File: src/rtl/best_time_tracker.sv
// Captures the final BCD reaction time at the end of each run and keeps the lowest valid time seen.
// Optional BEST_TIME_LAST_EN adds last/last_valid outputs exposing every captured time.
module best_time_tracker #(
    parameter int unsigned DIGITS          = 6,
    parameter bit          BEST_INIT_NINES = 1'b1
) (
    input  logic                cin,
    input  logic                R,
    input  logic                clr_best,
    input  logic                run,
    input  logic [4*DIGITS-1:0] elapsed,
    output logic [4*DIGITS-1:0] best,
    output logic                best_valid,
    output logic                new_record,
    output logic                reject,
    output logic                busy
`ifdef BEST_TIME_LAST_EN
    ,
    output logic [4*DIGITS-1:0] last,
    output logic                last_valid
`endif
);

    localparam int unsigned W  = 4 * DIGITS;
    localparam int unsigned IW = (DIGITS > 1) ? $clog2(DIGITS) : 1;
    localparam logic [W-1:0]  BEST_RST = BEST_INIT_NINES ? {DIGITS{4'h9}} : W'(0);
    localparam logic [IW-1:0] IDX_TOP  = IW'(DIGITS - 1);

    typedef enum logic [2:0] {IDLE, TIMING, CHECK, COMPARE, WRITE} state_t;

    state_t          state_q, state_d;
    logic [W-1:0]    cap_q;
    logic [IW-1:0]   idx_q;
    logic            run_q;
    logic            run_ok_q;
    logic            run_rise;
    logic            cap_bad;
    logic            cap_reject;
    logic [3:0]      cap_nib;
    logic [3:0]      best_nib;
    logic            load_cap, load_best, set_idx, dec_idx, reject_d, record_d;

    // run_ok blocks a run that is already high when reset releases from looking like a rise
    assign run_rise = run & ~run_q & run_ok_q;

    always_comb begin
        cap_bad = 1'b0;
        for (int unsigned i = 0; i < DIGITS; i++) begin
            if (cap_q[4*i +: 4] > 4'd9) cap_bad = 1'b1;
        end
    end

    assign cap_reject = cap_bad | (cap_q == W'(0));
    assign cap_nib    = cap_q[idx_q*4 +: 4];
    assign best_nib   = best[idx_q*4 +: 4];

    // State register
    always_ff @(posedge cin or posedge R) begin
        if (R) state_q <= IDLE;
        else   state_q <= state_d;
    end

    // Next state and datapath strobes; clr_best overrides everything
    always_comb begin
        state_d   = state_q;
        load_cap  = 1'b0;
        load_best = 1'b0;
        set_idx   = 1'b0;
        dec_idx   = 1'b0;
        reject_d  = 1'b0;
        record_d  = 1'b0;
        case (state_q)
            IDLE: if (run_rise) state_d = TIMING;
            TIMING: begin
                if (!run) begin
                    load_cap = 1'b1;
                    state_d  = CHECK;
                end
            end
            CHECK: begin
                if (cap_reject) begin
                    reject_d = 1'b1;
                    state_d  = IDLE;
                end else if (!best_valid) begin
                    state_d = WRITE;
                end else begin
                    set_idx = 1'b1;
                    state_d = COMPARE;
                end
            end
            COMPARE: begin
                if (cap_nib < best_nib)      state_d = WRITE;
                else if (cap_nib > best_nib) state_d = IDLE;
                else if (idx_q != '0)        dec_idx = 1'b1;
                else                         state_d = IDLE;
            end
            WRITE: begin
                load_best = 1'b1;
                record_d  = 1'b1;
                state_d   = IDLE;
            end
            default: state_d = IDLE;
        endcase
        if (clr_best) begin
            state_d   = IDLE;
            load_cap  = 1'b0;
            load_best = 1'b0;
            set_idx   = 1'b0;
            dec_idx   = 1'b0;
            reject_d  = 1'b0;
            record_d  = 1'b0;
        end
    end

    // Datapath and registered outputs
    always_ff @(posedge cin or posedge R) begin
        if (R) begin
            run_q      <= 1'b0;
            run_ok_q   <= 1'b0;
            cap_q      <= '0;
            idx_q      <= '0;
            best       <= BEST_RST;
            best_valid <= 1'b0;
            new_record <= 1'b0;
            reject     <= 1'b0;
            busy       <= 1'b0;
        end else begin
            run_q      <= run;
            run_ok_q   <= 1'b1;
            new_record <= record_d;
            reject     <= reject_d;
            busy       <= (state_d != IDLE);
            if (load_cap) cap_q <= elapsed;
            if (set_idx)      idx_q <= IDX_TOP;
            else if (dec_idx) idx_q <= idx_q - IW'(1);
            if (clr_best) begin
                best       <= BEST_RST;
                best_valid <= 1'b0;
            end else if (load_best) begin
                best       <= cap_q;
                best_valid <= 1'b1;
            end
        end
    end

`ifdef BEST_TIME_LAST_EN
    logic check_en;

    assign check_en = (state_q == CHECK) && !clr_best;

    // Every capture is exposed, rejected ones flagged invalid; clr_best leaves these alone
    always_ff @(posedge cin or posedge R) begin
        if (R) begin
            last       <= '0;
            last_valid <= 1'b0;
        end else if (check_en) begin
            last       <= cap_q;
            last_valid <= ~cap_reject;
        end
    end
`endif

endmodule

File: config.mk
export PLATFORM = ihp-sg13g2
export DESIGN_NAME = best_time_tracker
export DESIGN_NICKNAME = d
export VERILOG_FILES = /design/src/rtl/best_time_tracker.sv
export SDC_FILE = /design/constraint.sdc
export NUM_CORES = 1
export LEC_CHECK = 0
export BUFFER_PORTS_ARGS = -buffer_cell sg13g2_buf_1
export CORE_MARGIN = 18
export CORE_UTILIZATION = 40
export CTS_CLUSTER_DIAMETER = 100
export DETAILED_ROUTE_END_ITERATION = 10
export PLACE_DENSITY = 0.71
export SETUP_SLACK_MARGIN = 0.2
export SLEW_MARGIN = 20
export SYNTH_ARGS = -nofsm -noshare
export SYNTH_HDL_FRONTEND = slang
export SYNTH_SLANG_ARGS = --single-unit
File: constraint.sdc
create_clock -name cin -period 1.8 [get_ports cin]
set_clock_uncertainty 0.15 [all_clocks]
set_input_delay 0.18 -clock cin [delete_from_list [all_inputs] [get_ports cin]]
set_output_delay 0.18 -clock cin [all_outputs]
set_load 0.05 [all_outputs]
==> out/metrics.yaml, run 1 <==
place:
  io_buffer_count: 55
  dpl.cell_count: 367
  pre_cts_slack_ns: 0.0724
  dp_hpwl_mm: 8.29
  gp_congestion: 0.493
cts:
  cts_tree: "done"
  clock_tree.htree_level_count: 4
  clock_latency_ns: 0.33
  root_buffer: "buf_4"
  cts_buffers: 17
  clkSinkCount: 60
  cts.reportedPaths.clkPinSlew_ns: 0.03
  clock_path_buffers: 2
sta:
  setup_viol: 0
  worst_pin_slew_ns: 0.229
  drv_slew: 0
  fin_crit_ns: 1.63
  finalCritPeriodShare_pct: 90.8
  finalHoldViolCount: 0
  drv_fanout: 1
  fmax_ghz: 0.612
  relSlewSlack_pct: 90.9
  rsz0062_at_grt: "yes"
  timing.final.ws_setup_ns: 0.165
  fin_setup_tns_ns: 0
logic_synthesis:
  netlist_instances: 292
  avgSynthCellArea_um2: 18.9
  synth_area_um2: 5510
  ys_warn_count: 1
  synth_cell_types: 28
  synth_commonest_cells: "dfrbpq_1 (60), o21ai_1 (37), mux2_1 (32)"
  synth.area.mux_share_pct: 14.0
  synth_top_cell_area_share_pct: 53.3
  synth.area.top_cells: "dfrbpq_1 (53%), mux2_1 (11%), o21ai_1 (6.1%), nand2b_1 (3.6%), mux4_1 (3.5%)"
  synth_top_cell_by_area: "dfrbpq_1"
  synth_comb_area_leader: "simple AND/OR/NAND/NOR gates"
  synthXorXnorAreaFrac_pct: 0.527
  synth-compound-area-share_pct: 8.88
  synth_nets: 320
  synthSimpleGateAreaFrac_pct: 18.1
  synthFlopType: "dfrbpq_1"
  ys_ff_latch: 60
  ys_seq_area_share_pct: 53.3
  yosysMostFrequentCell: "dfrbpq_1"
drt:
  ant_nets: 0
  drt_iter0_drc: 162
  drt-metal2-wl_mm: 6.42
  dr.pass1.iters: 4
  viasPerCell: 6.03
  route.metal4.wl_um: 364
  drcViolationCount: 0
  wl_per_cell_um: 27.0
  vias: 2588
  wl_metal3_mm: 4.78
  drt-total-wl_mm: 11.6
worst_setup_path:
  path_cells: "buf_8 > nor2b_1 > nand3_1 > nand3_1 > buf_4 > xor2_1 > nand4_1 > buf_2 > o21ai_1 > nand3_1"
  required_ns: 1.85
  worstReg2RegEnd: "idx_q[0]"
  slowest_stage: "dfrbpq_2"
  worst_path_most_repeated_cell: "nand3_1"
  critPathMaxStageDelay_ns: 0.22
  r2r-start: "idx_q[0]"
  crit_type: "reg2reg"
  r2r_cells: 10
  crit_fanout: 8
  r2r_setup_slack_ns: 0.17
  crit_path_end_kind: "flip-flop"
  arrival_ns: 1.69
  cp_top_family: "simple AND/OR/NAND/NOR gates"
  cp-startpoint: "idx_q[0]"
  worst-path-buf-inv: 3
  start_kind: "flip-flop"
layout:
  fin_nets: 455
  diodes: 0
  fin_util_pct: 53.2
  area_growth_pct: 28.2
  drive_above_1_share_pct: 8.39
  multi_input_area_um2: 2330
  regArea_um2: 2940
  layoutNonFillerInstCount: 429
  fillCellCount: 721
global_routing:
  grt_max_degree: 17
  grt_pass1_vias: 2702
  grt_pass1_wl_mm: 18.4
  track_usage_pct: 7.01
  antenna_found_initial: 0
  overflow: 0
hold_path:
  worstHoldPathCells: 4
  holdPathEnd: "reject"
  hp-class: "in2reg"
  hold_start: "clr_best"
die:
  die_x_um: 153
  core_um2: 13300
  start_util_pct: 41.5
  nWellTaps: 0
  die_area_um2: 23500
  die_h_um: 153
  rows: 30
  ioPinCount: 56
pwr:
  leakage_nw: 436
  power.density_nw_per_um2: 489
  fin_total_pwr_mw: 3.46
  vdd_ir_drop_max_uv: 7410
flow_run:
  drv_cap: 0
outcome:
  violations: "max-fanout violations"
  status: "finished with violations"
-- state kept, by name, summed over array words and instances, names as in the netlist --
signal,cells
best,24
cap_q,24
idx_q,3
state_q,3
best_valid,1
busy,1
new_record,1
reject,1
run_ok_q,1
run_q,1
-- cells by family after synthesis --
group / count (synthesis)
AOI/OAI and AO/OA: 51
other: 1
muxes: 37
and+or+nand+nor: 105
buffers and inverters: 36
DFF: 60
xor gates and xnor gates: 2
-- where the power goes --
part	internal, mW	total, mW	switching [mW]
logic	0.191	0.309	0.118
clock network	0.674	1.04	0.367
registers	1.97	2.11	0.131
total	2.84	3.46	0.616
-- worst max-delay path by stage --
stage,endpoint,slack (ns),cells after the start
after floorplan,best[0],0.21,1
after CTS,busy,0.23,8
after global routing,state_q[1],0.1,10
after detailed placement,busy,0.07,8
after global placement,busy,0.18,8
final,idx_q[0],0.17,10
-- layer usage --
layer | part of all wire, % | global-route usage [%] | up-vias
Metal2 | 56 | 18.6 | 1167
Metal3 | 41 | 10.4 | 57
Metal4 | 3.1 | 0.117 | 0
Metal5 | 0 | 0 | -
Metal1 | - | - | 1364
-- cells in the final DEF (no fill, tap or decap), drive strengths merged --
cell / count
buf: 123
dfrbpq: 60
o21ai: 37
mux2: 32
dlygate4sd3: 26
inv: 24
nand2b: 22
nand2: 20
nand3: 15
nand3b: 14
nor2: 7
nor4: 7
a21oi: 6
nand4: 5
mux4: 5
a22oi: 4
nor3: 4
nor2b: 4
a221oi: 3
or4: 2
or3: 2
xor2: 2
and2: 1
a21o: 1
or2: 1
and3: 1
tiehi: 1
-- cell type report --
type,instances,area share [%]
clock buffers,17,5.54
inverters,20,1.54
multi-input cells,195,33.0
flip-flops and latches,60,41.6
clock inverters,4,0.308
repair buffers,132,17.9
tie cells,1,0.103
-- worst register-to-register path, delay by kind of cell (launching register included) --
kind / cells / stage delay (ns)
DFF: 1 / 0.22
AOI/OAI and AO/OA: 1 / 0.11
and+or+nand+nor: 5 / 0.57
xor gates and xnor gates: 1 / 0.14
buffers and inverters: 3 / 0.34
-- timing repair --
| item | 4_1_cts | 5_1_grt |
|---|---|---|
| cloned | 0 | 0 |
| pin swaps | 4 | 13 |
| hold endpoints to repair | 28 | 0 |
| setup buffers | 3 | 12 |
| resized for setup | 7 | 10 |
| endpoints found under the setup margin | 7 | 7 |
| hold buffers | 26 | 0 |
-- stage by stage --
stage	area [um2]	hold slack (ns)
2_1_floorplan	5510	0.0622
3_3_place_gp	6030	0.148
3_5_place_dp	6030	0.150
4_1_cts	6920	0.0482
5_1_grt	7070	0.0706
6_report	7070	0.0612
Note: power is estimated with default switching activity, not from simulation.
==> run 2: changes to the inputs <==
PLACE_DENSITY = 0.73   (was 0.71)
clock period = 1.5 ns   (was 1.8 ns; I/O delays follow)
==> run 2 against run 1 <==
  * The run ends with max-fanout violations, negative setup slack unresolved
  * Register-to-register slack got worse by 0.26 ns
  * Count of clock-buffer cells in the layout increased by 11
  * Non-clock buffer count is 41 higher
  * Total power is 26% higher
  * Combinational power rose by 64%
  * First-iteration DRC count rose by 32%
  * Routed wire length increased by 5.0%
  * Maximum frequency is 2.6% higher
  * Worst hold slack worse by 0.016 ns
  * Critical path type unchanged
==> out/metrics.yaml, run 2 (synthesis results as in run 1) <==
cts:
  clock_path_buffers: 2  # unchanged
  cts_buffers: 17  # unchanged
  clock_tree.htree_level_count: 4  # unchanged
  clkSinkCount: 60  # unchanged
  cts_tree: "done"
  cts.reportedPaths.clkPinSlew_ns: 0.03  # about the same
  clock_latency_ns: 0.34  # about the same
  root_buffer: "buf_4"
drt:
  drt_iter0_drc: 214  # +32%
  viasPerCell: 5.81  # -3.6%
  ant_nets: 0  # unchanged
  vias: 2797  # +8.1%
  drcViolationCount: 0  # unchanged
  drt-total-wl_mm: 12.1  # +5.0%
  wl_per_cell_um: 25.2  # -6.3%
  dr.pass1.iters: 4  # unchanged
global_routing:
  grt_use_metal3_pct: 10.5  # +0.10 points
  overflow: 0  # unchanged
  gr-usage-metal4_pct: 0.0974  # -0.019 points
  use_metal2_pct: 19.4  # +0.80 points
  track_usage_pct: 7.21  # +0.20 points
  grt_max_degree: 17  # unchanged
  grt_pass1_vias: 2886  # +6.8%
  antenna_found_initial: 0  # unchanged
  grt_pass1_wl_mm: 19.0  # +3.2%
  grt_most_used_layer: "Metal2"
sta:
  timing.final.ws_setup_ns: -0.0932  # -0.258 ns
  fin_crit_ns: 1.59  # -0.0417 ns
  finalHoldViolCount: 0  # unchanged
  hold_ws_ns: 0.0448  # -0.0164 ns
  relSlewSlack_pct: 90.3  # -0.59 points
  drv_slew: 0  # unchanged
  drv_fanout: 1  # unchanged
  fmax_ghz: 0.628  # +2.6%
  rsz0062_at_grt: "yes"
  finalCritPeriodShare_pct: 106  # +15 points
  worst_pin_slew_ns: 0.244  # +0.0147 ns
  setup_viol: 7  # +7
die:
  rows: 30  # unchanged
  ioPinCount: 56  # unchanged
  die_area_um2: 23500  # unchanged
  die_h_um: 153  # unchanged
  nWellTaps: 0  # unchanged
  core_um2: 13300  # unchanged
  die_x_um: 153  # unchanged
  start_util_pct: 41.5  # unchanged
pwr:
  fin_total_pwr_mw: 4.36  # +26%
  vdd_ir_drop_max_uv: 7600  # +2.6%
  leakage_nw: 410  # -6.0%
  power.density_nw_per_um2: 576  # +18%
place:
  dpl.cell_count: 408  # +11%
  io_buffer_count: 55  # unchanged
  gp_congestion: 0.501  # +1.6%
  place_area_um2: 6390  # +6.1%
  dp_hpwl_mm: 8.83  # +6.5%
worst_setup_path:
  arrival_ns: 1.66  # -0.03 ns
  start_kind: "flip-flop"
  required_ns: 1.56  # -0.29 ns
  crit_fanout: 5  # -3
  crit_type: "reg2reg"
  crit_path_end_kind: "flip-flop"
outcome:
  status: "finished with violations"
  violations: "max-fanout violations, negative setup slack"
layout:
  finalInstanceArea_um2: 7570  # +7.1%
  multi_input_area_um2: 2360  # +1.2%
  largestRegisters: "best (24), cap_q (24)"
  regArea_um2: 2960  # +0.55%
  layoutNonFillerInstCount: 481  # +12%
  area_growth_pct: 37.4
  final_common_cell: "buf_1"
  layout_common_cells: "buf_1 (134), dfrbpq_1 (49), o21ai_1 (37), mux2_1 (32), dlygate4sd3_1 (27)"
  drive_above_1_share_pct: 13.3  # +4.9 points
  fillCellCount: 700  # -2.9%
  diodes: 0  # unchanged
  fin_nets: 496  # +9.0%
flow_run:
  drv_cap: 0  # unchanged
hold_path:
  hp-class: "in2reg"
[run 2: cell type report]
cell class / instances / share of cell area [%]
Timing Repair Buffer: 173 / 21.7
Clock inverter: 4 / 0.288
Sequential cell: 60 / 39.1
Multi-Input combinational cell: 195 / 31.2
Clock buffer: 28 / 6.23
Inverter: 20 / 1.49
Tie cell: 1 / 0.0959
[run 2: metrics by stage]
step                      worst slack, ns  TNS (ns)  util, %
final                             -0.0932    -0.490     57.0
after floorplan                    0.0151         0        -
after detailed placement           -0.122    -0.601     48.1
after global placement            -0.0981    -0.298     48.1
after global routing               -0.146    -0.866     57.0
after CTS                         -0.0471    -0.223     55.9
[run 2: final timing paths]
check,start,endpoint,slack (ns),depth (start not counted)
min reg2reg,best[17],best[17],0.16,2
min in group asynchronous,R,best[16],0.29,3
max,idx_q[0],idx_q[1],-0.09,7
min,clr_best,best_valid,0.04,3
max in group asynchronous,R,cap_q[14],0.35,6
max reg2reg,idx_q[0],idx_q[1],-0.09,7
[run 2: where the power goes]
group / internal [mW] / switching (mW)
clock network: 0.893 / 0.485
registers: 2.37 / 0.108
logic: 0.289 / 0.219
[run 2: per-layer routing]
layer | up-vias | routed length (um)
Metal2 | 1260 | 6770
Metal3 | 79 | 4880
Metal1 | 1456 | -
Metal4 | 2 | 475
Metal5 | - | 18
[run 2: worst max-delay path, cell delays in order (launching register included)]
cell and delay [ns]:
dfrbpq_2 0.25, buf_8 0.11, mux4_1 0.22, a22oi_1 0.14, xor2_1 0.15, nand3_1 0.14, or3_1 0.18, mux2_1 0.14
[run 2: what timing repair did]
action                     4_1_cts  5_1_grt
hold buffers                    27        0
setup buffers                    6        8
resized for setup                7       20
pin swaps                        8       16
hold endpoints to repair        28        0
setup endpoints to repair        7       40
==> run 3: changes to the inputs <==
SETUP_SLACK_MARGIN = 0.3   (was 0.2)
==> run 3 against run 2 <==
  * The flow still finishes with violations (max-fanout violations, negative setup slack)
  * Maximum frequency is 0.52% higher
  * Sequential share of layout area is 0.45 points higher
  * Final area is 0.89% lower
  * Cell count is 1.2% lower
  * Via count is 1.7% lower
  * Critical path type unchanged
  * Highest routed layer unchanged
==> out/metrics.yaml, run 3 (synthesis results as in run 1) <==
cts:
  cts_tree: "done"
  clock_path_buffers: 2  # unchanged
  clkSinkCount: 60  # unchanged
  root_buffer: "buf_4"
  cts_buffers: 17  # unchanged
  clock_latency_ns: 0.34  # about the same
  cts.reportedPaths.clkPinSlew_ns: 0.03  # about the same
  clock_tree.htree_level_count: 4  # unchanged
place:
  dp_hpwl_mm: 8.73  # -1.2%
  dpl.cell_count: 409  # +0.25%
  io_buffer_count: 55  # unchanged
  gp_congestion: 0.492  # -1.7%
drt:
  drt_iter0_drc: 156  # -27%
  dr.pass1.iters: 4  # unchanged
  vias: 2749  # -1.7%
  wl_per_cell_um: 24.7  # -2.2%
  drcViolationCount: 0  # unchanged
  ant_nets: 0  # unchanged
  viasPerCell: 5.79  # -0.47%
  drt-total-wl_mm: 11.7  # -3.5%
hold_path:
  worstHoldPathCells: 4  # +1
  hp-class: "in2reg"
pwr:
  power.density_nw_per_um2: 582  # +1.0%
  leakage_nw: 415  # +1.2%
  vdd_ir_drop_max_uv: 10900  # +44%
sta:
  fmax_ghz: 0.631  # +0.52%
  drv_fanout: 1  # unchanged
  finalHoldViolCount: 0  # unchanged
  relSlewSlack_pct: 90.9  # +0.59 points
  fin_setup_tns_ns: -0.392  # +0.0983 ns
  worst_pin_slew_ns: 0.229  # -0.0148 ns
  timing.final.ws_setup_ns: -0.0850  # +0.00818 ns
  fin_crit_ns: 1.59  # -0.00818 ns
  setup_viol: 7  # unchanged
  rsz0062_at_grt: "yes"
  finalCritPeriodShare_pct: 106  # -0.55 points
  drv_slew: 0  # unchanged
layout:
  layout_common_cells: "buf_1 (123), dfrbpq_1 (45), o21ai_1 (37), mux2_1 (32), dlygate4sd3_1 (26)"
  regArea_um2: 2970  # +0.24%
  layoutNonFillerInstCount: 475  # -1.2%
  multi_input_area_um2: 2360  # +0.23%
  area_growth_pct: 36.1
  fin_nets: 490  # -1.2%
  drive_above_1_share_pct: 15.6  # +2.3 points
  diodes: 0  # unchanged
  final_common_cell: "buf_1"
  largestRegisters: "best (24), cap_q (24)"
  fillCellCount: 708  # +1.1%
worst_setup_path:
  arrival_ns: 1.64  # -0.02 ns
  r2r_cells: 8  # +1
  crit_path_end_kind: "flip-flop"
  crit_fanout: 3  # -2
  required_ns: 1.55  # about the same
  crit_type: "reg2reg"
  start_kind: "flip-flop"
global_routing:
  grt_pass1_wl_mm: 18.4  # -3.3%
  grt_pass1_vias: 2825  # -2.1%
  overflow: 0  # unchanged
  track_usage_pct: 6.99  # -0.22 points
  grt_max_degree: 17  # unchanged
  antenna_found_initial: 0  # unchanged
die:
  core_um2: 13300  # unchanged
  die_h_um: 153  # unchanged
  nWellTaps: 0  # unchanged
  die_area_um2: 23500  # unchanged
  start_util_pct: 41.5  # unchanged
  rows: 30  # unchanged
  die_x_um: 153  # unchanged
  ioPinCount: 56  # unchanged
flow_run:
  drv_cap: 0  # unchanged
outcome:
  status: "finished with violations"
  violations: "max-fanout violations, negative setup slack"
## run 3: cell types whose count changed in the layout (fill, tap and decap cells not counted), moves of 3 or more
| cell | previous run | this run |
|---|---|---|
| dfrbpq_2 | 11 | 15 |
| buf_2 | 15 | 23 |
| buf_1 | 134 | 123 |
| buf_8 | 22 | 19 |
| dfrbpq_1 | 49 | 45 |
## run 3: worst max-delay path, cell delays in order, from the launching register on
cell and delay (ns):
dfrbpq_2 0.21, buf_8 0.08, mux2_1 0.16, a221oi_1 0.20, xor2_1 0.16, nand4_1 0.15
buf_2 0.12, o21ai_1 0.09, nand3_1 0.12
## run 3: final cells by class
| class | instances | area share, % |
|---|---|---|
| Multi-Input combinational cell | 195 | 31.5 |
| Tie cell | 1 | 0.0967 |
| Clock inverter | 4 | 0.290 |
| Sequential cell | 60 | 39.5 |
| Timing Repair Buffer | 167 | 20.8 |
| Clock buffer | 28 | 6.29 |
| Inverter | 20 | 1.50 |
## run 3: worst paths after layout
| kind | start | slack (ns) | end |
|---|---|---|---|
| max | idx_q[1] | -0.09 | idx_q[0] |
| min | clr_best | 0.008 | reject |
| max reg2reg | idx_q[1] | -0.09 | idx_q[0] |
| min reg2reg | best[2] | 0.16 | best[2] |
| max in group asynchronous | R | 0.47 | best[7] |
| min in group asynchronous | R | 0.28 | cap_q[8] |
## run 3: per-layer routing
metal   global-route usage (%)  vias up  routed length, um
Metal2                    18.3     1245               6540
Metal4                   0.136        2                367
Metal1                       -     1437                  -
Metal3                    10.5       65               4790
Metal5                       0        -                 28
## run 3: where the power goes
part           internal [mW]  total [mW]  switching (mW)
registers               2.37        2.49           0.120
logic                  0.283       0.491           0.208
clock network          0.893        1.39           0.492
## run 3: repair_timing
item / CTS / global route
endpoints found under the hold margin: 30 / 0
hold buffers: 26 / 0
endpoints found under the setup margin: 35 / 31
setup buffers: 5 / 3
resized for setup: 11 / 26
pin swaps: 12 / 16
## run 3: metrics by stage
step | worst slack (ns) | total power, mW | hold WS [ns] | cell area (um2) | util [%]
4_1_cts | -0.0731 | 4.36 | 0.00626 | 7390 | 55.7
2_1_floorplan | 0.0151 | 2.72 | 0.0322 | 5560 | -
5_1_grt | -0.164 | 4.53 | 0.0318 | 7500 | 56.5
6_report | -0.0850 | 4.37 | 0.00788 | 7500 | 56.5
3_5_place_dp | -0.0992 | 2.92 | 0.111 | 6380 | 48.1
3_3_place_gp | -0.0353 | 2.91 | 0.112 | 6380 | 48.1
